$ cat config.mk
export PLATFORM = asap7
export DESIGN_NAME = next_pc_gen_ftq_flat
export DESIGN_NICKNAME = d
export VERILOG_FILES = /design/src/rtl/next_pc_gen_ftq_if.sv /design/src/rtl/next_pc_gen_ftq.sv /design/src/flat_wrapper.sv
export SDC_FILE = /design/constraint.sdc
export NUM_CORES = 1
export LEC_CHECK = 0
export BUFFER_PORTS_ARGS = -buffer_cell BUFx3_ASAP7_75t_R
export CELL_PAD_IN_SITES_DETAIL_PLACEMENT = 1
export CELL_PAD_IN_SITES_GLOBAL_PLACEMENT = 1
export CORE_MARGIN = 1.2
export CORE_UTILIZATION = 25
export CORNER = WC
export DETAILED_ROUTE_END_ITERATION = 10
export HOLD_SLACK_MARGIN = 15.0
export PLACE_DENSITY_LB_ADDON = 0.1
export SLEW_MARGIN = 20
export SYNTH_ARGS = -nofsm -noshare
export SYNTH_HDL_FRONTEND = slang
export SYNTH_SLANG_ARGS = --single-unit
$ cat constraint.sdc
# times in ps, capacitances in fF
create_clock -name clk -period 700 [get_ports clk]
set_clock_uncertainty 15 [all_clocks]
set_input_delay 105 -clock clk [delete_from_list [all_inputs] [get_ports clk]]
set_output_delay 105 -clock clk [all_outputs]
set_load 1 [all_outputs]
$ cat src/rtl/next_pc_gen_ftq_if.sv
// Bundle between the next-PC generator and its environment: redirect sources, predictor
// feedback, the predictor index (pcOut) and the fetch-target-queue head handshake.
//   master : the generator (drives pcOut and the ftq* head outputs)
//   slave  : predictor / recovery / fetch side (drives redirects, prediction, ftqReady)
interface next_pc_gen_ftq_if #(
  parameter int unsigned FETCH_WIDTH = 4,
  parameter int unsigned PC_WIDTH    = 32,
  parameter int unsigned SID_WIDTH   = 16,
  parameter int unsigned FTQ_DEPTH   = 4
);
  logic                           intValid;
  logic [PC_WIDTH-1:0]            intPC;
  logic                           cmRecValid;
  logic [PC_WIDTH-1:0]            cmRecPC;
  logic                           rnRecValid;
  logic [PC_WIDTH-1:0]            rnRecPC;
  logic                           predTaken;
  logic [$clog2(FETCH_WIDTH)-1:0] predSlot;
  logic [PC_WIDTH-1:0]            predTarget;
  logic                           brMispred;
  logic [PC_WIDTH-1:0]            pcOut;
  logic                           ftqValid;
  logic                           ftqReady;
  logic [PC_WIDTH-1:0]            ftqPC;
  logic [FETCH_WIDTH-1:0]         ftqMask;
  logic [SID_WIDTH-1:0]           ftqSID;
  logic [$clog2(FTQ_DEPTH):0]     ftqCount;

  modport master (
    input  intValid, intPC, cmRecValid, cmRecPC, rnRecValid, rnRecPC,
    input  predTaken, predSlot, predTarget, brMispred, ftqReady,
    output pcOut, ftqValid, ftqPC, ftqMask, ftqSID, ftqCount
  );

  modport slave (
    output intValid, intPC, cmRecValid, cmRecPC, rnRecValid, rnRecPC,
    output predTaken, predSlot, predTarget, brMispred, ftqReady,
    input  pcOut, ftqValid, ftqPC, ftqMask, ftqSID, ftqCount
  );
endinterface

$ cat src/rtl/next_pc_gen_ftq.sv
// Next-PC generator feeding a fetch-target queue (FTQ).
// Each cycle a fetch block {start PC, lane mask, serial ID} is formed from the current PC and
// the predictor response, and pushed into a FTQ_DEPTH-entry ring that the fetch stage drains.
// Redirects (interrupt > commit recovery > rename recovery) flush the ring and reload the PC.
// Optional stop mode suppresses enqueue for MISPRED_WAIT cycles after a mispredict report.
// Ports:
//   clk    : clock
//   rst    : asynchronous active-high reset
//   bus_io : next_pc_gen_ftq_if.master (redirects, prediction, pcOut, FTQ head handshake)
module next_pc_gen_ftq #(
  parameter int unsigned         FETCH_WIDTH     = 4,
  parameter int unsigned         INSN_BYTES      = 4,
  parameter int unsigned         LINE_BYTES      = 64,
  parameter int unsigned         PC_WIDTH        = 32,
  parameter int unsigned         FTQ_DEPTH       = 4,
  parameter logic [PC_WIDTH-1:0] RESET_PC        = PC_WIDTH'('h1000),
  parameter int unsigned         SID_WIDTH       = 16,
  parameter int unsigned         STOP_ON_MISPRED = 0,
  parameter int unsigned         MISPRED_WAIT    = 2
) (
  input logic               clk,
  input logic               rst,
  next_pc_gen_ftq_if.master bus_io
);

  localparam int unsigned OffW      = $clog2(LINE_BYTES);
  localparam int unsigned InsnShift = $clog2(INSN_BYTES);
  localparam int unsigned PtrW      = $clog2(FTQ_DEPTH);
  localparam int unsigned CntW      = PtrW + 1;
  localparam int unsigned NW        = $clog2(FETCH_WIDTH) + 1;
  localparam int unsigned WaitW     = (MISPRED_WAIT > 1) ? $clog2(MISPRED_WAIT + 1) : 1;

  logic [PC_WIDTH-1:0]    pc_q, pc_d;
  logic [SID_WIDTH-1:0]   sid_q, sid_d;
  logic [PtrW-1:0]        rd_q, rd_d, wr_q, wr_d;
  logic [CntW-1:0]        cnt_q, cnt_d;
  logic [WaitW-1:0]       wait_q, wait_d;

  logic [PC_WIDTH-1:0]    pc_mem   [FTQ_DEPTH];
  logic [FETCH_WIDTH-1:0] mask_mem [FTQ_DEPTH];
  logic [SID_WIDTH-1:0]   sid_mem  [FTQ_DEPTH];

  logic [FETCH_WIDTH-1:0] mask_w;
  logic [NW-1:0]          n_w;
  logic                   redir, enq, deq, ftq_valid, full;
  logic [PC_WIDTH-1:0]    redir_pc;

  // Block formation: a lane is valid while it stays inside pc's cache line and does not lie
  // beyond a predicted-taken branch. Lane 0 always qualifies, so the mask is contiguous.
  always_comb begin
    mask_w = '0;
    n_w    = '0;
    for (int unsigned i = 0; i < FETCH_WIDTH; i++) begin
      if ((32'(pc_q[OffW-1:0]) + i * INSN_BYTES < LINE_BYTES) &&
          !(bus_io.predTaken && (i > 32'(bus_io.predSlot)))) begin
        mask_w[i] = 1'b1;
        n_w       = n_w + NW'(1);
      end
    end
  end

  always_comb begin
    redir = bus_io.intValid | bus_io.cmRecValid | bus_io.rnRecValid;
    if (bus_io.intValid) begin
      redir_pc = bus_io.intPC;
    end else if (bus_io.cmRecValid) begin
      redir_pc = bus_io.cmRecPC;
    end else begin
      redir_pc = bus_io.rnRecPC;
    end

    ftq_valid = (cnt_q != '0);
    full      = (cnt_q == CntW'(FTQ_DEPTH));
    deq       = ftq_valid & bus_io.ftqReady;
    enq       = !redir && (!full || deq) && (wait_q == '0);

    pc_d   = pc_q;
    sid_d  = sid_q;
    rd_d   = rd_q;
    wr_d   = wr_q;
    cnt_d  = cnt_q;
    wait_d = wait_q;

    if (redir) begin
      // Flush: any same-cycle dequeue is dropped along with the rest of the queue.
      pc_d   = redir_pc;
      rd_d   = wr_q;
      cnt_d  = '0;
      wait_d = '0;
    end else begin
      if (enq) begin
        pc_d  = bus_io.predTaken ? bus_io.predTarget
                                 : pc_q + (PC_WIDTH'(n_w) << InsnShift);
        sid_d = sid_q + SID_WIDTH'(n_w);
        wr_d  = wr_q + 1'b1;
      end
      if (deq) begin
        rd_d = rd_q + 1'b1;
      end
      cnt_d = cnt_q + CntW'(enq) - CntW'(deq);
      if ((STOP_ON_MISPRED != 0) && bus_io.brMispred) begin
        wait_d = WaitW'(MISPRED_WAIT);
      end else if (wait_q != '0) begin
        wait_d = wait_q - 1'b1;
      end
    end
  end

  always_ff @(posedge clk or posedge rst) begin
    if (rst) begin
      pc_q   <= RESET_PC;
      sid_q  <= SID_WIDTH'(1);
      rd_q   <= '0;
      wr_q   <= '0;
      cnt_q  <= '0;
      wait_q <= '0;
    end else begin
      pc_q   <= pc_d;
      sid_q  <= sid_d;
      rd_q   <= rd_d;
      wr_q   <= wr_d;
      cnt_q  <= cnt_d;
      wait_q <= wait_d;
    end
  end

  // Storage needs no reset: head outputs are gated by occupancy.
  always_ff @(posedge clk) begin
    if (enq) begin
      pc_mem[wr_q]   <= pc_q;
      mask_mem[wr_q] <= mask_w;
      sid_mem[wr_q]  <= sid_q;
    end
  end

  assign bus_io.pcOut    = pc_q;
  assign bus_io.ftqValid = ftq_valid;
  assign bus_io.ftqCount = cnt_q;
  assign bus_io.ftqPC    = ftq_valid ? pc_mem[rd_q]   : '0;
  assign bus_io.ftqMask  = ftq_valid ? mask_mem[rd_q] : '0;
  assign bus_io.ftqSID   = ftq_valid ? sid_mem[rd_q]  : '0;

endmodule

$ cat src/flat_wrapper.sv
// flat-port wrapper written by rule: the top's interface ports become plain ports
module next_pc_gen_ftq_flat 
#(
  parameter int unsigned         FETCH_WIDTH     = 4,
  parameter int unsigned         INSN_BYTES      = 4,
  parameter int unsigned         LINE_BYTES      = 64,
  parameter int unsigned         PC_WIDTH        = 32,
  parameter int unsigned         FTQ_DEPTH       = 4,
  parameter logic [PC_WIDTH-1:0] RESET_PC        = PC_WIDTH'('h1000),
  parameter int unsigned         SID_WIDTH       = 16,
  parameter int unsigned         STOP_ON_MISPRED = 0,
  parameter int unsigned         MISPRED_WAIT    = 2
)
  (clk, rst, bus_io_intValid, bus_io_intPC, bus_io_cmRecValid, bus_io_cmRecPC, bus_io_rnRecValid, bus_io_rnRecPC, bus_io_predTaken, bus_io_predSlot, bus_io_predTarget, bus_io_brMispred, bus_io_ftqReady, bus_io_pcOut, bus_io_ftqValid, bus_io_ftqPC, bus_io_ftqMask, bus_io_ftqSID, bus_io_ftqCount);
  next_pc_gen_ftq_if #(.FETCH_WIDTH(FETCH_WIDTH), .PC_WIDTH(PC_WIDTH), .SID_WIDTH(SID_WIDTH), .FTQ_DEPTH(FTQ_DEPTH)) bus_io_i ();
  input logic clk;
  input logic rst;
  input wire logic [$bits(bus_io_i.intValid)-1:0] bus_io_intValid;
  input wire logic [$bits(bus_io_i.intPC)-1:0] bus_io_intPC;
  input wire logic [$bits(bus_io_i.cmRecValid)-1:0] bus_io_cmRecValid;
  input wire logic [$bits(bus_io_i.cmRecPC)-1:0] bus_io_cmRecPC;
  input wire logic [$bits(bus_io_i.rnRecValid)-1:0] bus_io_rnRecValid;
  input wire logic [$bits(bus_io_i.rnRecPC)-1:0] bus_io_rnRecPC;
  input wire logic [$bits(bus_io_i.predTaken)-1:0] bus_io_predTaken;
  input wire logic [$bits(bus_io_i.predSlot)-1:0] bus_io_predSlot;
  input wire logic [$bits(bus_io_i.predTarget)-1:0] bus_io_predTarget;
  input wire logic [$bits(bus_io_i.brMispred)-1:0] bus_io_brMispred;
  input wire logic [$bits(bus_io_i.ftqReady)-1:0] bus_io_ftqReady;
  output wire logic [$bits(bus_io_i.pcOut)-1:0] bus_io_pcOut;
  output wire logic [$bits(bus_io_i.ftqValid)-1:0] bus_io_ftqValid;
  output wire logic [$bits(bus_io_i.ftqPC)-1:0] bus_io_ftqPC;
  output wire logic [$bits(bus_io_i.ftqMask)-1:0] bus_io_ftqMask;
  output wire logic [$bits(bus_io_i.ftqSID)-1:0] bus_io_ftqSID;
  output wire logic [$bits(bus_io_i.ftqCount)-1:0] bus_io_ftqCount;
  assign bus_io_i.intValid = bus_io_intValid;
  assign bus_io_i.intPC = bus_io_intPC;
  assign bus_io_i.cmRecValid = bus_io_cmRecValid;
  assign bus_io_i.cmRecPC = bus_io_cmRecPC;
  assign bus_io_i.rnRecValid = bus_io_rnRecValid;
  assign bus_io_i.rnRecPC = bus_io_rnRecPC;
  assign bus_io_i.predTaken = bus_io_predTaken;
  assign bus_io_i.predSlot = bus_io_predSlot;
  assign bus_io_i.predTarget = bus_io_predTarget;
  assign bus_io_i.brMispred = bus_io_brMispred;
  assign bus_io_i.ftqReady = bus_io_ftqReady;
  assign bus_io_pcOut = bus_io_i.pcOut;
  assign bus_io_ftqValid = bus_io_i.ftqValid;
  assign bus_io_ftqPC = bus_io_i.ftqPC;
  assign bus_io_ftqMask = bus_io_i.ftqMask;
  assign bus_io_ftqSID = bus_io_i.ftqSID;
  assign bus_io_ftqCount = bus_io_i.ftqCount;
  next_pc_gen_ftq #(.FETCH_WIDTH(FETCH_WIDTH), .INSN_BYTES(INSN_BYTES), .LINE_BYTES(LINE_BYTES), .PC_WIDTH(PC_WIDTH), .FTQ_DEPTH(FTQ_DEPTH), .RESET_PC(RESET_PC), .SID_WIDTH(SID_WIDTH), .STOP_ON_MISPRED(STOP_ON_MISPRED), .MISPRED_WAIT(MISPRED_WAIT)) u_core (.clk(clk), .rst(rst), .bus_io(bus_io_i));
endmodule
$ cat asap7_excerpts/config.mk
# Excerpt of asap7/config.mk
# A value set with ?= is a default, which the design's own settings replace.
export DONT_USE_CELLS          = *x1p*_ASAP7* *xp*_ASAP7*
export DONT_USE_CELLS          += SDF* ICG*
export IO_PLACER_H             ?= M4
export IO_PLACER_V             ?= M5
export MIN_ROUTING_LAYER       ?= M2
export MIN_CLK_ROUTING_LAYER   ?= M4
export MAX_ROUTING_LAYER       ?= M7
$ cat asap7_excerpts/tech.lef
# Excerpt of asap7/lef/asap7_tech_1x_201209.lef
LAYER M2
  TYPE ROUTING ;
  DIRECTION HORIZONTAL ;
  WIDTH 0.018 ;
  PITCH 0.045 0.036 ;
END M2
LAYER M3
  TYPE ROUTING ;
  DIRECTION VERTICAL ;
  PITCH 0.036 ;
  WIDTH 0.018 ;
END M3
LAYER M4
  TYPE ROUTING ;
  DIRECTION HORIZONTAL ;
  PITCH 0.048 ;
  WIDTH 0.024 ;
END M4
LAYER M5
  TYPE ROUTING ;
  DIRECTION VERTICAL ;
  PITCH 0.048 ;
  WIDTH 0.024 ;
END M5
LAYER M6
  TYPE ROUTING ;
  DIRECTION HORIZONTAL ;
  PITCH 0.064 ;
  WIDTH 0.032 ;
END M6
LAYER M7
  TYPE ROUTING ;
  DIRECTION VERTICAL ;
  PITCH 0.064 ;
  WIDTH 0.032 ;
  TYPE ROUTING ;
  DIRECTION VERTICAL ;
END M7
# Excerpt of asap7/lef/asap7sc7p5t_28_R_1x_220121a.lef
SITE asap7sc7p5t
  CLASS CORE ;
  SIZE 0.054 BY 0.270 ;
END asap7sc7p5t
$ cat asap7_excerpts/setRC.tcl
# Excerpt of asap7/setRC.tcl
# Resistance in kohm and capacitance in fF, per um of wire. Final timing uses extracted values instead.
set_layer_rc -layer M2 -resistance 4.62311E-02 -capacitance 1.84542E-01
set_layer_rc -layer M3 -resistance 3.63251E-02 -capacitance 1.53955E-01
set_layer_rc -layer M4 -resistance 2.03083E-02 -capacitance 1.89434E-01
set_layer_rc -layer M5 -resistance 1.93005E-02 -capacitance 1.71593E-01
set_layer_rc -layer M6 -resistance 1.18619E-02 -capacitance 1.76146E-01
set_layer_rc -layer M7 -resistance 1.25311E-02 -capacitance 1.47030E-01
set_wire_rc -signal -resistance 3.23151E-02 -capacitance 1.73323E-01
set_wire_rc -clock -resistance 5.13971E-02 -capacitance 1.44549E-01
$ cat asap7_excerpts/cells.lib
/* Parts of the Liberty data used for synthesis and timing (excerpt, values as in the source).
   Cells: for some kinds of gate, the type with the most total area after synthesis of the first
   run. Some cells of the worst setup path after synthesis of the first run are included. Delay
   tables are given for some arcs of that path. Where several tables fit an arc's edges, the slowest
   sets its delay; tables that set no delay on this path are left out. All files have the units and
   conditions of the first. Other cells, attributes and tables are omitted. */
/* asap7/lib/NLDM/asap7sc7p5t_INVBUF_RVT_SS_nldm_220122.lib.gz */
library (asap7sc7p5t_INVBUF_RVT_SS_nldm_211120) {
  delay_model : table_lookup;
  capacitive_load_unit (1,ff);
  leakage_power_unit : "1pW";
  time_unit : "1ps";
  voltage_unit : "1V";
  nom_temperature : 100;
  nom_voltage : 0.63;
  operating_conditions (PVT_0P63V_100C) {
    process : 1;
    temperature : 100;
    voltage : 0.63;
  }
  cell (BUFx2_ASAP7_75t_R) {
    area : 0.0729;
    leakage_power () {
      value : 1885.9;
    }
    pin (Y) {
      direction : output;
      function : "A";
      max_capacitance : 92.16;
    }
    pin (A) {
      direction : input;
      capacitance : 0.5065;
    }
  }
}
/* asap7/lib/NLDM/asap7sc7p5t_OA_RVT_SS_nldm_211120.lib.gz */
library (asap7sc7p5t_OA_RVT_SS_nldm_211120) {
  lu_table_template (delay_template_7x7_x1) {
    variable_1 : input_net_transition;
    variable_2 : total_output_net_capacitance;
  }
  cell (OA21x2_ASAP7_75t_R) {
    area : 0.10206;
    leakage_power () {
      value : 2495.68;
    }
    pin (Y) {
      direction : output;
      function : "(A1 * B) + (A2 * B)";
      max_capacitance : 92.16;
    }
    pin (A1) {
      direction : input;
      capacitance : 0.513005;
    }
    pin (A2) {
      direction : input;
      capacitance : 0.542924;
    }
    pin (B) {
      direction : input;
      capacitance : 0.531608;
    }
  }
  cell (OA31x2_ASAP7_75t_R) {
    area : 0.2187;
    pin (Y) {
      direction : output;
      function : "(A1 * B1) + (A2 * B1) + (A3 * B1)";
      max_capacitance : 92.16;
      timing () {
        related_pin : "A2";
        timing_sense : positive_unate;
        timing_type : combinational;
        cell_rise (delay_template_7x7_x1) {
          index_1 ("5, 10, 20, 40, 80, 160, 320");
          index_2 ("1.44, 2.88, 5.76, 11.52, 23.04, 46.08, 92.16");
          values ( \
            "37.2779, 43.5058, 54.0489, 73.3012, 110.555, 184.541, 332.184", \
            "38.7328, 44.9407, 55.5139, 74.7797, 112.031, 186.016, 333.66", \
            "41.8311, 48.0502, 58.6208, 77.8768, 115.149, 189.126, 336.784", \
            "48.7546, 54.9563, 65.3906, 84.649, 122.004, 196.045, 343.724", \
            "60.5088, 66.8286, 77.4317, 96.7487, 134.014, 208.017, 355.68", \
            "78.4317, 85.0148, 95.9165, 115.41, 152.818, 226.816, 374.503", \
            "104.382, 111.762, 123.174, 142.887, 180.246, 254.34, 402.377" \
          );
        }
      }
    }
    pin (A1) {
      direction : input;
      capacitance : 0.82115;
    }
    pin (A2) {
      direction : input;
      capacitance : 0.825409;
    }
    pin (A3) {
      direction : input;
      capacitance : 1.00409;
    }
    pin (B1) {
      direction : input;
      capacitance : 0.466158;
    }
  }
}
/* asap7/lib/NLDM/asap7sc7p5t_SEQ_RVT_SS_nldm_220123.lib */
library (asap7sc7p5t_SEQ_RVT_SS_nldm_220123) {
  cell (DFFHQNx1_ASAP7_75t_R) {
    area : 0.2916;
    leakage_power () {
      value : 3148.24;
    }
    pin (QN) {
      direction : output;
      function : "IQN";
      max_capacitance : 46.08;
    }
    pin (CLK) {
      direction : input;
      capacitance : 0.446638;
    }
    pin (D) {
      direction : input;
      capacitance : 0.524726;
    }
    ff (IQN,IQNN) {
      clocked_on : "CLK";
      next_state : "!D";
    }
  }
}
/* asap7/lib/NLDM/asap7sc7p5t_SIMPLE_RVT_SS_nldm_211120.lib.gz */
library (asap7sc7p5t_SIMPLE_RVT_SS_nldm_211120) {
  lu_table_template (delay_template_7x7_x1) {
    variable_1 : input_net_transition;
    variable_2 : total_output_net_capacitance;
  }
  cell (NAND2x1_ASAP7_75t_R) {
    area : 0.08748;
    leakage_power () {
      value : 1019.9;
    }
    pin (Y) {
      direction : output;
      function : "(!A) + (!B)";
      max_capacitance : 46.08;
    }
    pin (A) {
      direction : input;
      capacitance : 0.924899;
    }
    pin (B) {
      direction : input;
      capacitance : 0.924444;
    }
  }
  cell (XNOR2x2_ASAP7_75t_R) {
    area : 0.16038;
    pin (Y) {
      direction : output;
      function : "(A * B) + (!A * !B)";
      max_capacitance : 92.16;
      timing () {
        related_pin : "B";
        timing_sense : negative_unate;
        timing_type : combinational;
        when : "!A";
        cell_rise (delay_template_7x7_x1) {
          index_1 ("5, 10, 20, 40, 80, 160, 320");
          index_2 ("1.44, 2.88, 5.76, 11.52, 23.04, 46.08, 92.16");
          values ( \
            "42.586, 47.8199, 57.4526, 76.1083, 113.078, 186.883, 334.347", \
            "43.8185, 49.056, 58.6787, 77.3377, 114.311, 188.113, 335.565", \
            "46.7809, 52.0103, 61.6559, 80.3066, 117.281, 191.08, 338.547", \
            "52.4053, 57.6436, 67.4198, 85.9809, 122.959, 196.761, 344.239", \
            "60.2124, 65.4359, 75.0696, 93.732, 130.708, 204.499, 351.982", \
            "70.7101, 75.972, 85.6014, 104.289, 141.233, 215.052, 362.546", \
            "83.8617, 89.1498, 98.8614, 117.585, 154.546, 228.452, 375.944" \
          );
        }
      }
    }
    pin (A) {
      direction : input;
      capacitance : 0.902191;
    }
    pin (B) {
      direction : input;
      capacitance : 0.858791;
    }
  }
}
; After elaboration in Yosys (flattened, before gate mapping)
; Memories as Yosys holds them, arrays and structs flattened.
; Cells that the tools add are included.
; Widths: inputs -> output; s select.
[op_classes]
add_sub_neg = 13
n_reduce_logical = 21
order_cmp = 7
bitwise_logic = 4
n_mux = 23
n_eq_ne = 1
[op_table]
columns = operator, count
row1 = $mux 32, 6
row2 = $lt 32x7->1 const B, 3
row3 = $add 32x5->32, 1
row4 = $add 16x3->16, 1
row5 = $mux 16, 1
row6 = $add 6x4->7 const B, 2
row7 = $mux 3, 4
row8 = $logic_and 1x1->1, 8
row9 = $mux 2, 4
row10 = $reduce_bool 2->1, 4
row11 = $add 6x3->7 const B, 1
row12 = $lt 6x7->1 const B, 1
row13 = $mux 1, 7
row14 = $add 3x1->3 const B, 2
row15 = $logic_not 1->1, 5
row16 = $add 2x1->2 const B, 2
row17 = $gt 2x2->1 const A, 2
row18 = $mux 4, 1
row19 = $add 3x1->3, 1
row20 = $eq 3x3->1 const B, 1
row21 = $reduce_bool 3->1, 1
row22 = $sub 3x1->3, 1
row23 = $add 1x1->2 const B, 1
row24 = $gt 1x2->1 const A, 1
row25 = 7 further kinds, 8
[totals]
out_inout_bits = 88
wordCells = 78
mem_bits_rw = 208
n_memories = 3
reg_bits = 57
[memory_table]
columns = memory, words, word_bits, rd, rd_ports_with_merged_regs, wr, line_no
row1 = u_core.pc_mem, 4, 32, 1, 0, 1, next_pc_gen_ftq.sv:39  ; logic [PC_WIDTH-1:0] pc_mem [FTQ_DEPTH];
row2 = u_core.sid_mem, 4, 16, 1, 0, 1, next_pc_gen_ftq.sv:41  ; logic [SID_WIDTH-1:0] sid_mem [FTQ_DEPTH];
row3 = u_core.mask_mem, 4, 4, 1, 0, 1, next_pc_gen_ftq.sv:40  ; logic [FETCH_WIDTH-1:0] mask_mem [FTQ_DEPTH];

; Depth between registers and ports, before layout
; Gate-level depths: netlist of the first run.
[logic_depth]
word_depth = 13
mapped_depth = 11
mapped_depth_nobuf = 10

; Worst setup path before layout of the first run
; Ideal clock, no wire load.
[synth_timing]
path_kind = input port to flip-flop
startpoint = input port bus_io_predTaken
endpoint = register u_core.pc_q[12] (netlist: u_core.bus_io.pcOut[12])
setup_ps = 34.7
t_arrival_ps = 569.8
n_path_buf = 1
path_slack_ps = 80.5
stages = 10
cell_sequence = BUFx2 > INVx1 > OA31x2 > AND2x2 > FAx1 > AO21x1 > AO21x1 > OR5x1 > XNOR2x2 > AO21x1
[synth_between]
elab_chain_len = 12
word_cells_on_any_way = 18
cone_classes = add/sub (3) / mux (6) / reduce/logical (9)
[synth_rtl]
columns = item, line_no
row1 = start: declaration, flat_wrapper.sv:24  ; input wire logic [$bits(bus_io_i.predTaken)-1:0] bus_io_predTaken;
row2 = $logic_and 1x1->1, next_pc_gen_ftq.sv:55  ; !(bus_io.predTaken && (i > 32'(bus_io.predSlot)))) begin
row3 = $logic_not 1->1, next_pc_gen_ftq.sv:55
row4 = $logic_and 1x1->1, next_pc_gen_ftq.sv:54  ; if ((32'(pc_q[OffW-1:0]) + i * INSN_BYTES < LINE_BYTES) &&
row5 = $mux 3, next_pc_gen_ftq.sv:54
row6 = $add 3x1->3, next_pc_gen_ftq.sv:57  ; n_w = n_w + NW'(1);
row7 = $mux 3, next_pc_gen_ftq.sv:54
row8 = $add 3x1->3, next_pc_gen_ftq.sv:57
row9 = $mux 3, next_pc_gen_ftq.sv:54
row10 = $add 32x5->32, next_pc_gen_ftq.sv:93  ; : pc_q + (PC_WIDTH'(n_w) << InsnShift);
row11 = $mux 32 (*), next_pc_gen_ftq.sv:92  ; pc_d = bus_io.predTaken ? bus_io.predTarget
row12 = $mux 32 (*), next_pc_gen_ftq.sv:91  ; if (enq) begin
row13 = $mux 32 (*), next_pc_gen_ftq.sv:84  ; if (redir) begin
row14 = end signal: assignment, next_pc_gen_ftq.sv:118  ; pc_q <= pc_d;
row15 = end: declaration, next_pc_gen_ftq.sv:33  ; logic [PC_WIDTH-1:0] pc_q, pc_d;
; Every way passes the cells marked *; elsewhere a longest branch is shown, timed or not. The select of a mux whose other input is x is not followed.
; A chain may end at the register's enable or synchronous reset.

; Final worst setup path of the first run
[layout_timing]
startpoint = register u_core.rd_q[1]
endpoint = output port bus_io_ftqPC[4]
[layout_between]
elab_chain_len = 2
[layout_rtl]
columns = item, line_no
row1 = start: declaration, next_pc_gen_ftq.sv:35  ; logic [PtrW-1:0] rd_q, rd_d, wr_q, wr_d;
row2 = start signal: assignment, next_pc_gen_ftq.sv:120  ; rd_q <= rd_d;
row3 = $mem_v2 4x32, -
row4 = $mux 32, next_pc_gen_ftq.sv:139  ; assign bus_io.ftqPC = ftq_valid ? pc_mem[rd_q] : '0;
row5 = end: declaration, flat_wrapper.sv:31  ; output wire logic [$bits(bus_io_i.ftqPC)-1:0] bus_io_ftqPC;
; Every way passes these cells.

; Cells and area after synthesis of the first run, for the excerpt's cell types
[synth_cell_usage]
columns = cell_type, count, total_area_um2
row1 = DFFHQNx1, 204, 59.486
row2 = OA21x2, 253, 25.821
row3 = NAND2x1, 277, 24.232
row4 = BUFx2, 128, 9.331
row5 = XNOR2x2, 27, 4.330
row6 = OA31x2, 2, 0.437
row7 = types not in the excerpt (31), 650, 77.084
row8 = total, 1541, 200.723

; Cell delays on the worst setup path before layout of the first run
; Ideal clock, no wire load.
[synth_path_start]
path_kind = input port to flip-flop
port_arrival_ps = 105.0
[synth_arcs]
columns = cell_type, pins, edges, in_slew_ps, fanout, load_fF, arc_delay_ps
row1 = BUFx2, A to Y, fall to fall, 0.0, 8, 4.53, 35.2
row2 = INVx1, A to Y, fall to rise, 29.7, 7, 4.28, 41.9
row3 = OA31x2, A2 to Y, rise to rise, 65.9, 7, 3.78, 66.0
row4 = AND2x2, A to Y, rise to rise, 37.4, 2, 3.68, 45.0
row5 = FAx1, B to CON, rise to fall, 34.1, 3, 1.88, 42.5
row6 = AO21x1, A1 to Y, fall to fall, 61.1, 2, 1.27, 48.2
row7 = AO21x1, A1 to Y, fall to fall, 21.7, 3, 1.54, 39.6
row8 = OR5x1, E to Y, fall to fall, 23.5, 1, 0.77, 74.8
row9 = XNOR2x2, B to Y, fall to rise, 27.2, 1, 0.53, 45.5
row10 = AO21x1, A2 to Y, rise to rise, 14.6, 1, 0.53, 26.1
[synth_capture]
t_arrival_ps = 569.8
required_ps = 650.3
path_slack_ps = 80.5

==> results of run 1 <==
## power by group
group	switching, uW	internal [uW]
logic	275	351
clock network	137	155
registers	102	608
total	514	1110
## logic make-up after synthesis
kind of cell | Yosys count | synth area share, %
AOI/OAI and AO/OA | 525 | 29.21
and+or+nand+nor | 416 | 18.49
buffers and inverters | 297 | 8.535
DFF | 261 | 40.40
xor gates and xnor gates | 38 | 3.044
adders and majority gates | 3 | 0.3051
other | 1 | 0.02179
## worst register-to-register path, stage delays in order (launching register included)
cell	delay, ps
DFFASRHQNx1	114
OR4x1	69
OA31x2	49
AO211x2	40
INVx1	20
FAx1	41
AO21x1	56
AO21x1	52
OR5x1	82
XNOR2x2	47
AO21x1	27
## flip-flops by register name, summed over array words and instances (netlist names)
register and count:
u_core.bus_io.pcOut 32, u_core.bus_io.ftqCount 3, u_core.wait_q 2, u_core.wr_q 2, u_core.mask_mem 12, u_core.pc_mem 128, u_core.sid_q 16, u_core.rd_q 2
u_core.sid_mem 64
## synthesized netlist by cell type
library cell and number:
INVx1 161, AO21x1 48, AND4x1 1, AO211x2 1, NAND2x1 277, OA21x2 253, TIEHIx1 1, OR4x1 15
NOR3x1 3, AOI21x1 34, DFFHQNx1 204, OR5x1 9, OR2x2 8, AO221x1 58, OA211x2 106, XNOR2x2 27
AOI211x1 2, OA31x2 2, BUFx2 128, OAI22x1 1, OA33x2 1, AO32x1 3, OR3x1 27, OAI21x1 13
NOR2x1 12, DFFASRHQNx1 57, AND2x2 33, BUFx3 5, XNOR2x1 1, BUFx6f 1, AO222x2 1, FAx1 3
BUFx4f 1, AND3x1 31, INVx2 1, AO31x2 2, XOR2x2 10
## worst min path at each step
stage | slack, ps | to | cells after the start | from
after floorplan | 62 | u_core.sid_mem[0][0] | 1 | u_core.sid_mem[0][0]
after global placement | 64 | u_core.sid_mem[0][10] | 1 | u_core.sid_mem[0][10]
after detailed placement | 65 | u_core.sid_mem[0][13] | 1 | u_core.sid_mem[0][13]
after CTS | 16 | u_core.bus_io.pcOut[8] | 3 | bus_io_intPC[8]
after global routing | 16 | u_core.bus_io.pcOut[23] | 3 | bus_io_predTarget[23]
final | 25 | u_core.bus_io.pcOut[23] | 3 | bus_io_predTarget[23]
## cell type report
cell class	instances	area, um^2	area share, %
Clock buffer	28	6.576	2.813
Clock inverter	6	1.079	0.4615
Inverter	162	7.173	3.068
Multi-Input combinational cell	982	102.5	43.83
Sequential cell	261	81.09	34.69
Tap cell	261	7.611	3.256
Tie cell	57	2.493	1.066
Timing Repair Buffer	285	25.30	10.82
## per-layer routing
| metal | global-route usage (%) | wire [um] |
|---|---|---|
| M4 | 1.848 | 321 |
| M6 | 0 | 0 |
| M5 | 2.200 | 278 |
| M3 | 15.43 | 2872 |
| M2 | 16.86 | 2480 |
| M7 | 0 | 0 |
## metrics by stage
| stage | util, % | hold slack [ps] | instance area, um^2 | total power (uW) | setup slack, ps |
|---|---|---|---|---|---|
| floorplan | - | 61.70 | 203.2 | 1246 | 80.50 |
| global placement | 28.38 | 63.81 | 225.1 | 1348 | 56.21 |
| detailed placement | 28.38 | 64.75 | 225.1 | 1352 | 52.70 |
| CTS | 29.40 | 15.51 | 233.2 | 1645 | 32.37 |
| global route | 29.48 | 16.08 | 233.8 | 1700 | 5.376 |
| finish | 29.48 | 25.08 | 233.8 | 1631 | 33.17 |
==> out/summary.md, run 1 <==
The synthesized area per cell came out at 0.1303 um^2. In the layout the commonest cells are NAND2x1, OA21x2, BUFx3, DFFHQNx1, INVx1. Clock latency on the worst-skew pair, taken at its later pin, is 128 ps. The tools report the distinct cell type count after synthesis as 37. Measured against its own limit, the worst slew margin works out to 29.08%. The largest single stage delay on the critical path is 113 ps. The routed design has 5953 um of wire. The number of buffers added on ports is 224.

In this design, the critical path's most frequently occurring cell is BUFx6f. At the pin with the least slew margin, the transition time is 226.9 ps. Number of diodes added for antenna fixing: 0. The final weighted congestion in routability-driven placement was 0.5425. Counting the fill cells in the layout gives 4277. The analysis attributes to cell leakage a power of 2.632 uW.

For the area inside the core boundary, the log shows 793.0 um^2. Dividing the detail-routed wire length by the instance count gives 2.915 um. For the worst setup path, the data arrival time is 547 ps.

The critical path is of the flop to output pin type. The initial core utilization is 25.31%, and the number of DRC violations after detailed-routing iteration 0 is 302. The setup violation total in the final timing report is 0, and the share of the cycle needed by the critical path after routing is 95.26%. The critical path goes through BUFx6f -> BUFx6f -> NAND2x1 -> OA211x2 -> OA21x2 -> BUFx3. The number of design rule violations left after detail routing is 0, and the count of cells along the worst register-to-register path is 10. For this run, the top clock speed supported by timing is 1.500 GHz. For the final routed database, the setup TNS stands at 0 ps.

The floorplan step set the die width to 30.74 um. The worst endpoint required time came out at 580 ps. For the number of cells upsized or downsized after cts, the log shows 0.

The logs give 2.470 mV for the worst voltage drop across the vdd grid and 104 for the number of standard-cell rows in the floorplan. In this run the register-to-register setup slack is 53 ps. The number of logic stages on the critical path including buffering was 6.

The floorplan step set the die height to 30.74 um. On the critical path the largest part of the delay comes from buffers and inverters. The number of max-slew violations in the final report was 0. Cell total after placement: 1999. Yosys attributes the largest share of cell area to DFFHQNx1, OA21x2, NAND2x1. The die covers 944.6 um^2.

Post-CTS timing repair inserted 0 buffers for setup. For the remaining global-route overflow, the log shows 0. The tools report the timing startpoint of the critical path as u_core.rd_q[1].

The cell count after synthesis is 1541, and the via density per instance is 7.237. In this run the critical register-to-register path is launched from u_core.bus_io.pcOut[5]. The synthesized netlist occupies a cell area of 200.7 um^2. The tools report the yosys synthesis warning count as 1. STA classifies the critical path startpoint as a flop. The net count of the finished layout is 1909.

The first global-routing pass estimated 8644 um of wire. The tools report the number of buffers inserted by hold repair at cts as 6. Leaving out fill and tap cells, the most frequent cell in the layout is NAND2x1. Of the cells placed in the final design, the portion with a size suffix greater than 1 is 43.07%. The logs give 14010 for the via count of the first global-routing pass and 226 for the number of top-level pins. The clock tree buffer depth came out at 3.

The run finished with clean final reports. Counting the buffers created by CTS gives 19. The clock-pin transition on the worst setup and hold timing paths was 23 ps; the number of nets with antenna violations after routing was 0.

For this design, the slowest cell found on the critical path is DFFASRHQNx1. TritonCTS built the clock tree. Nature of the critical path endpoint: an output pin. In this run the worst path has a maximum fanout of 56. In this run the worst setup path terminates at bus_io_ftqPC[4]. Power spread over the standard cell area amounts to 6975 mW/mm^2.

The buffer type at the clock tree root was BUFx8. Entering global routing, the biggest net connects 65 pins. Relative to the synthesized area, the layout overhead comes to 16.47%. The total iterations of the first detailed-routing run is 4, and the combined buffer and inverter count along the critical path is 3. Detailed placement ended at an HPWL of 4112 um. Minimum period implied by the final worst setup slack: 666.8 ps. The path category of the worst min-delay check was input pin to flop.

Setup repair after global routing left no endpoint under its margin. The fraction of the yosys area taken by sequential cells is 40.40%. Number of sinks handled by clock tree synthesis: 261.

Count of vias placed by the detailed router: 14780. Global routing used 7.488% of the available tracks. Cell accounting for the most synthesized area: DFFHQNx1. The capturing point of the worst reg2reg path was u_core.bus_io.pcOut[12].

Summed over its instances, the top area cell type makes up 29.64% of the synthesized netlist area. For this run, the number of standard cells in the final layout without fillers is 2042. Number of maximum-capacitance constraint violations: 0. The number of H-tree levels was 1; the flip-flop and latch count after synthesis was 261. The number of failing hold endpoints at the final stage came out at 0.
Power figures use the tool's default switching activity.
==> run 2: changes to the inputs <==
--- a/config.mk
+++ b/config.mk
@@ -9,5 +9,5 @@
 export CELL_PAD_IN_SITES_DETAIL_PLACEMENT = 1
 export CELL_PAD_IN_SITES_GLOBAL_PLACEMENT = 1
-export CORE_MARGIN = 1.2
+export CORE_ASPECT_RATIO = 0.5
 export CORE_UTILIZATION = 25
 export CORNER = WC
--- a/constraint.sdc
+++ b/constraint.sdc
@@ -4,3 +4,3 @@
 set_input_delay 105 -clock clk [delete_from_list [all_inputs] [get_ports clk]]
 set_output_delay 105 -clock clk [all_outputs]
-set_load 1 [all_outputs]
+set_load 5 [all_outputs]
==> run 2 against run 1 <==
Clock-buffer cell count shrank 4. Via count shrank 0.18%. Worst hold slack lost 2.3 ps. Global-route usage is essentially flat. Critical path depth shrank 1. Wire length shrank 1.9%. First-iteration DRC count grew 5.6%. Flip-flop and latch count is the same. Non-clock buffer count grew 6. Cell count shrank 3.8%.
==> out/summary.md, run 2 (synthesis results as in run 1) <==
The run finished with clean final reports. Once placement completed, the tool counted placed cells totaling 1930. The nature of the critical path endpoint was an output pin. Power spread over the standard cell area amounts to 7144 mW/mm^2. Detailed placement finished with a half-perimeter wire length of 4070 um. The relative area change from synthesis to final layout is 15.83%, and the number of nets with antenna violations after routing is 0. The worst setup path is of the flop to output pin kind.

Path category of the worst min-delay check: input pin to flop. The number of failing hold endpoints at the final stage came out at 0. In this design, the stage delay of the slowest critical-path cell is 141 ps. The leakage power is 2.681 uW, and the peak clock frequency supported by timing is 1.482 GHz. The die span in y came out at 22.04 um. Leaving out fill and tap cells, the most frequent cell in the layout is NAND2x1. For the worst endpoint required time, the log shows 580 ps. Across the VDD grid, the largest voltage drop is 1.960 mV.

After the first detailed-routing iteration, the DRC count stood at 319. The area inside the core boundary is 788.7 um^2. After layout, the worst path uses 96.43% of the clock period.

The startpoint identified for the worst hold timing path is bus_io_predTarget[3]. Setup repair after global routing left no endpoint under its margin. The flip-flop count of the largest register, all copies and words added came out at 128. After routing the design area is 232.5 um^2. The initial core utilization was 25.45%; the number of buffers inserted during clock tree synthesis was 16.

The timing startpoint of the critical path is u_core.rd_q[1]. The number of buffers added on ports was 224. For this run, the post-layout net count is 1912. The first global-routing pass estimated 8502 um of wire. TritonCTS built the clock tree. In the layout the commonest cells are NAND2x1, OA21x2, BUFx3, DFFHQNx1, INVx1. The combined buffer and inverter count along the critical path was 2; the fraction of layout cells with a size suffix above 1 was 43.07%.

The clock reaches the later pin of the worst-skew pair after 125 ps. The die covers 927.1 um^2. The cell family contributing the most delay on the critical path is flip-flops. Data arrives at the worst endpoint at 555 ps. Of all nets on the critical path, the largest fanout is 60.

The number of antenna diodes in the final layout is 0. Using the TritonRoute via totals, the vias-per-cell ratio works out to 7.511. The critical path goes through BUFx6f -> NAND2x1 -> OA211x2 -> OA21x2 -> BUFx3. Across every metal layer, demand over resource in global routing totals 7.441%. The number of filler cells placed in the layout came out at 4115. The setup violation total in the final timing report was 0. The worst setup path is launched from a flop. The number of design rule violations left after detail routing was 0. The run gives 0 as the remaining global-route overflow.

The tools report the number of H-tree levels as 1. The buffer type at the clock tree root was BUFx8. The count of vias placed by the detailed router is 14750. The detailed-route wire length per cell was 2.973 um; the actual slew at the worst max-slew pin was 235.7 ps.

The logs give 3 for the clock tree buffer depth and 252 um for the M4 wirelength from detailed routing. The die is 42.07 um wide. Before antenna repair, the detailed router went through 4 iterations. The logs give 26.35% for the tightest slew margin relative to the limit and 261 for the number of sinks handled by clock tree synthesis.

Detailed routing placed a total of 2874 um of wire on M3. In this run the critical register-to-register path is launched from u_core.bus_io.pcOut[3]. Via count of the first global-routing pass: 14440.

The number of max-slew violations in the final report was 0; the number of top-level pins was 226. The routed design could run at a clock period as short as 675.0 ps. After clock tree synthesis, the clock-pin slew on the worst setup and hold paths is 25 ps. After floorplanning, the core was divided into 73 placement rows.

The run gives 0 ps as the final total negative setup slack. The slowest stage of the critical path belongs to the cell DFFASRHQNx1. The final weighted congestion in routability-driven placement was 0.5363; the post-detailed-placement cell area was 224.1 um^2.

The final wirelength is 5838 um, and the post-CTS repair timing setup buffer count is 0. The register with the most flip-flops was u_core.pc_mem. For this block, wires on M2 add up to 2452 um. Pin count of the biggest net entering global routing: 61. After the flow finishes, the layout carries non-filler instances totaling 1964. The tools report the number of maximum-capacitance constraint violations as 0.
run 2: changes by cell type in the layout (fill, tap and decap cells not counted), sizes merged:
cell     previous run  this run
INV               166       165
BUF               313       315
CKINVDC             2         1
run 2: per-stage QoR:
stage	total power, uW	hold WS [ps]	util (%)	setup slack, ps
2_1_floorplan	1270	61.70	-	77.50
3_3_place_gp	1370	63.58	28.36	36.37
3_5_place_dp	1381	64.56	28.41	35.27
4_1_cts	1673	16.28	29.36	17.23
5_1_grt	1728	16.84	29.48	1.446
6_report	1661	22.74	29.48	25.01
run 2: worst paths after layout:
check	end	slack, ps	cells past startpoint
min in group asynchronous	u_core.sid_q[15]	25	3
hold reg to reg	u_core.sid_mem[0][12]	64	1
setup reg to reg	u_core.bus_io.pcOut[12]	29	10
max in group asynchronous	u_core.bus_io.pcOut[12]	450	4
hold / removal	u_core.bus_io.pcOut[3]	23	4
setup / recovery	bus_io_ftqPC[9]	25	5
run 2: layout make-up:
type / instances / area, um^2 / area share [%]
Tap cell: 183 / 5.336 / 2.295
Clock buffer: 24 / 6.751 / 2.904
Sequential cell: 261 / 81.09 / 34.88
Multi-Input combinational cell: 982 / 102.5 / 44.07
Clock inverter: 4 / 0.5832 / 0.2508
Timing Repair Buffer: 291 / 26.61 / 11.44
Inverter: 162 / 7.173 / 3.085
Tie cell: 57 / 2.493 / 1.072
run 2: worst reg2reg max path: cells and delay by family, from the launching register on:
family	cells	stage delay [ps]
AND/OR/NAND/NOR	2	130
AO/OA/AOI/OAI	5	230
flip-flops	1	119
adder cells (fa/ha/maj)	1	46
XOR/XNOR	1	47
buffers and inverters	1	52
run 2: power breakdown:
| part | internal, uW | leakage, uW | switching, uW | total [uW] |
|---|---|---|---|---|
| Clock | 162 | 0.152 | 131 | 293 |
| Combinational | 355 | 1.72 | 299 | 656 |
| Sequential | 608 | 0.807 | 103 | 711 |
| Total | 1130 | 2.68 | 533 | 1660 |
run 2: routing by layer:
layer  GRT usage, %  share of wire (%)  vias up
M1                -                  -     5616
M5            1.832                4.4        2
M4            1.532                4.3      227
M6                0                  0        0
M2            16.71                 42     8367
M3            15.91                 49      540
M7                0                  0        -
run 2: repair_timing:
action | 4_1_cts | 5_1_grt
gates resized for setup | 0 | 0
hold endpoints to repair | 26 | 0
hold buffers | 2 | 0
==> run 3: changes to the inputs <==
BUFFER_PORTS_ARGS = -buffer_cell BUFx2_ASAP7_75t_R   (was -buffer_cell BUFx3_ASAP7_75t_R)
==> run 3 against run 2 <==
Final area decreased by 2.4%. Wire length decreased by 2.5%. Cell count is 0.46% lower. Utilization decreased by 0.70 points. Sequential power is essentially flat. Worst hold slack better by 0.68 ps. Critical path depth down 1. Combinational power shrank 2%.
==> out/summary.md, run 3 (synthesis results as in run 1) <==
226 I/O pins were placed. Entering global routing, the biggest net connects 62 pins. The cell sitting at the root of the clock tree is a BUFx8. In the final layout, the share of cells above drive strength 1 is 42.72%. For the M4 wirelength from detailed routing, the log shows 219 um. The source of the worst register-to-register timing path was u_core.bus_io.pcOut[3]. The register with the most flip-flops in the layout has 128 of them. The number of max-slew violations in the final report was 0; the count of vias placed by the detailed router was 14500.

Detailed placement finished with a half-perimeter wire length of 3889 um. The die outline width was 42.07 um; the die span in y was 22.04 um. Ranked by flip-flop count, first place goes to u_core.pc_mem. The top cell types in the final layout, fill and taps aside, are NAND2x1, BUFx2, OA21x2, DFFHQNx1, INVx1.

At the worst endpoint, the arrival time is 540 ps. The leakage power is 2.472 uW. The logs give 226.9 um^2 for the post-route standard cell area excluding fillers and 23.42 ps for the final-layout worst hold slack. TritonCTS built the clock tree. The detail route stage leaves a number of antenna-violating nets equal to 0. The remaining global-route overflow is 0. The layout has 4189 filler cells.

The count of cells along the worst register-to-register path works out to 10. Setup violations remaining at the end of the flow were counted as 0. The clock-pin transition on the worst setup and hold timing paths works out to 24 ps. The tools report the worst voltage drop across the vdd grid as 1.776 mV. Clock latency on the worst-skew pair, taken at its later pin, is 124 ps.

The total power divided by cell area is 7143 mW/mm^2, and the global-route wire length before repair is 8274 um. For the total number of nets in the final design, the log shows 1903. The first detailed-routing pass ran for 4 iterations. Routability-driven placement finished with a final weighted congestion of 0.5301. The post-detailed-placement cell area was 219.5 um^2. The share of the cycle needed by the critical path after routing came out at 94.31%.

After detailed routing, the total wire length is 5692 um. The actual slew at the worst max-slew pin was 228.5 ps. The category of the critical setup timing path was flop to output pin.

The number of diodes added for antenna fixing is 0. The run gives 53 ps as the worst setup slack for register-to-register paths. The clock tree buffer depth was 3; the number of sinks handled by clock tree synthesis was 261. Data on the critical path is required at its endpoint by 580 ps. In this run the most critical hold path is launched from bus_io_predTarget[1]. The run finished with clean final reports. Critical path startpoint category: a flop.

The floorplan has 73 rows. Setup total negative slack on the finished layout was measured at 0 ps. The routed length on M2 is 2463 um, and the depth of the worst hold-timing path is 4. The highest net fanout along the worst path is 51, and the routed wire length on M3 is 2743 um. The min-delay analysis places its worst path in the category input pin to flop. The logs give 1 for the number of H-tree levels and 788.7 um^2 for the area inside the core boundary.

Static timing analysis puts the maximum clock frequency at 1.515 GHz. The run gives 0 as the number of design rule violations left after detail routing. The tools report the capturing point of the worst reg2reg path as u_core.bus_io.pcOut[12]. For the number of buffers inserted during clock tree synthesis, the log shows 16. The tools report the end point of the worst hold path as u_core.bus_io.pcOut[1]. Input and output buffers added on the ports amount to 224. Setup repair after global routing left no endpoint under its margin. The number of failing hold endpoints at the final stage was 0; the number of maximum-capacitance constraint violations was 0. Leaving out fill and tap cells, the most frequent cell in the layout is NAND2x1.

Global routing consumed, over all layers together, 7.279% of the routing resources. The minimum period implied by the final worst setup slack works out to 660.2 ps. The tools report the initial core utilization as 25.45%. The floorplan step defined a die boundary enclosing 927.1 um^2. Dividing the detail-routed wire length by the instance count gives 2.912 um.

The count of cells in the finished layout, fillers not included, comes to 1955. The tools report the nature of the critical path endpoint as an output pin. The tools report the via count of the first global-routing pass as 13850. Compared with the post-synthesis result, the final layout area differs by 13.06%. Using the TritonRoute via totals, the vias-per-cell ratio works out to 7.416. The number of DRC violations after detailed-routing iteration 0 came out at 276.

Including well taps, the total number of placed cells is 1921. Measured against its own limit, the worst slew margin works out to 28.59%.
-- run 3: cell count changes in the layout (fill, tap and decap cells not counted), sizes merged --
cell / change
BUF: -8
INV: -1
-- run 3: per-layer routing --
| layer | global-route usage (%) | share of wire, % | up-vias |
|---|---|---|---|
| M7 | 0 | 0 | - |
| M6 | 0 | 0 | 0 |
| M5 | 1.880 | 4.7 | 0 |
| M4 | 1.552 | 3.8 | 227 |
| M3 | 15.08 | 48 | 440 |
| M2 | 16.80 | 43 | 8233 |
| M1 | - | - | 5599 |
-- run 3: worst max-delay path: stages, from the launching register on --
cell and delay (ps):
DFFASRHQNx1 105, BUFx3 102, OA211x2 107, OA21x2 44
BUFx2 45
-- run 3: worst max-delay path by stage --
stage,startpoint,to,slack [ps]
2_1_floorplan,bus_io_predTaken,u_core.bus_io.pcOut[12],78
3_3_place_gp,bus_io_predTaken,u_core.bus_io.pcOut[12],52
3_5_place_dp,bus_io_predTaken,u_core.bus_io.pcOut[12],54
4_1_cts,u_core.rd_q[1],bus_io_ftqPC[16],16
5_1_grt,u_core.rd_q[0],bus_io_ftqPC[20],14
6_report,u_core.rd_q[0],bus_io_ftqPC[20],40
-- run 3: final cells by class --
type | count | area [um^2] | share of cell area, %
multi-input cells | 982 | 102.5 | 45.15
flip-flops and latches | 261 | 81.09 | 35.73
repair buffers | 282 | 21.71 | 9.566
inverters | 162 | 7.173 | 3.161
clock buffers | 25 | 6.211 | 2.737
well taps | 183 | 5.336 | 2.351
tie cells | 57 | 2.493 | 1.099
clock inverters | 3 | 0.4666 | 0.2056
-- run 3: metrics by stage --
stage	utilization [%]	worst slack, ps	total power (uW)
2_1_floorplan	-	77.50	1270
3_3_place_gp	27.83	51.91	1362
3_5_place_dp	27.83	54.36	1364
4_1_cts	28.69	16.49	1635
5_1_grt	28.77	13.54	1691
6_report	28.77	39.84	1621
-- run 3: what timing repair did --
item,CTS,global route
hold endpoints to repair,9,0
setup buffers,0,2
resized for setup,0,0
endpoints found under the setup margin,0,4
hold buffers,2,0
-- run 3: power by group --
part	internal [uW]	total (uW)	switching, uW
logic	343	641	296
registers	608	708	99.4
clock network	145	272	127
total	1100	1620	523
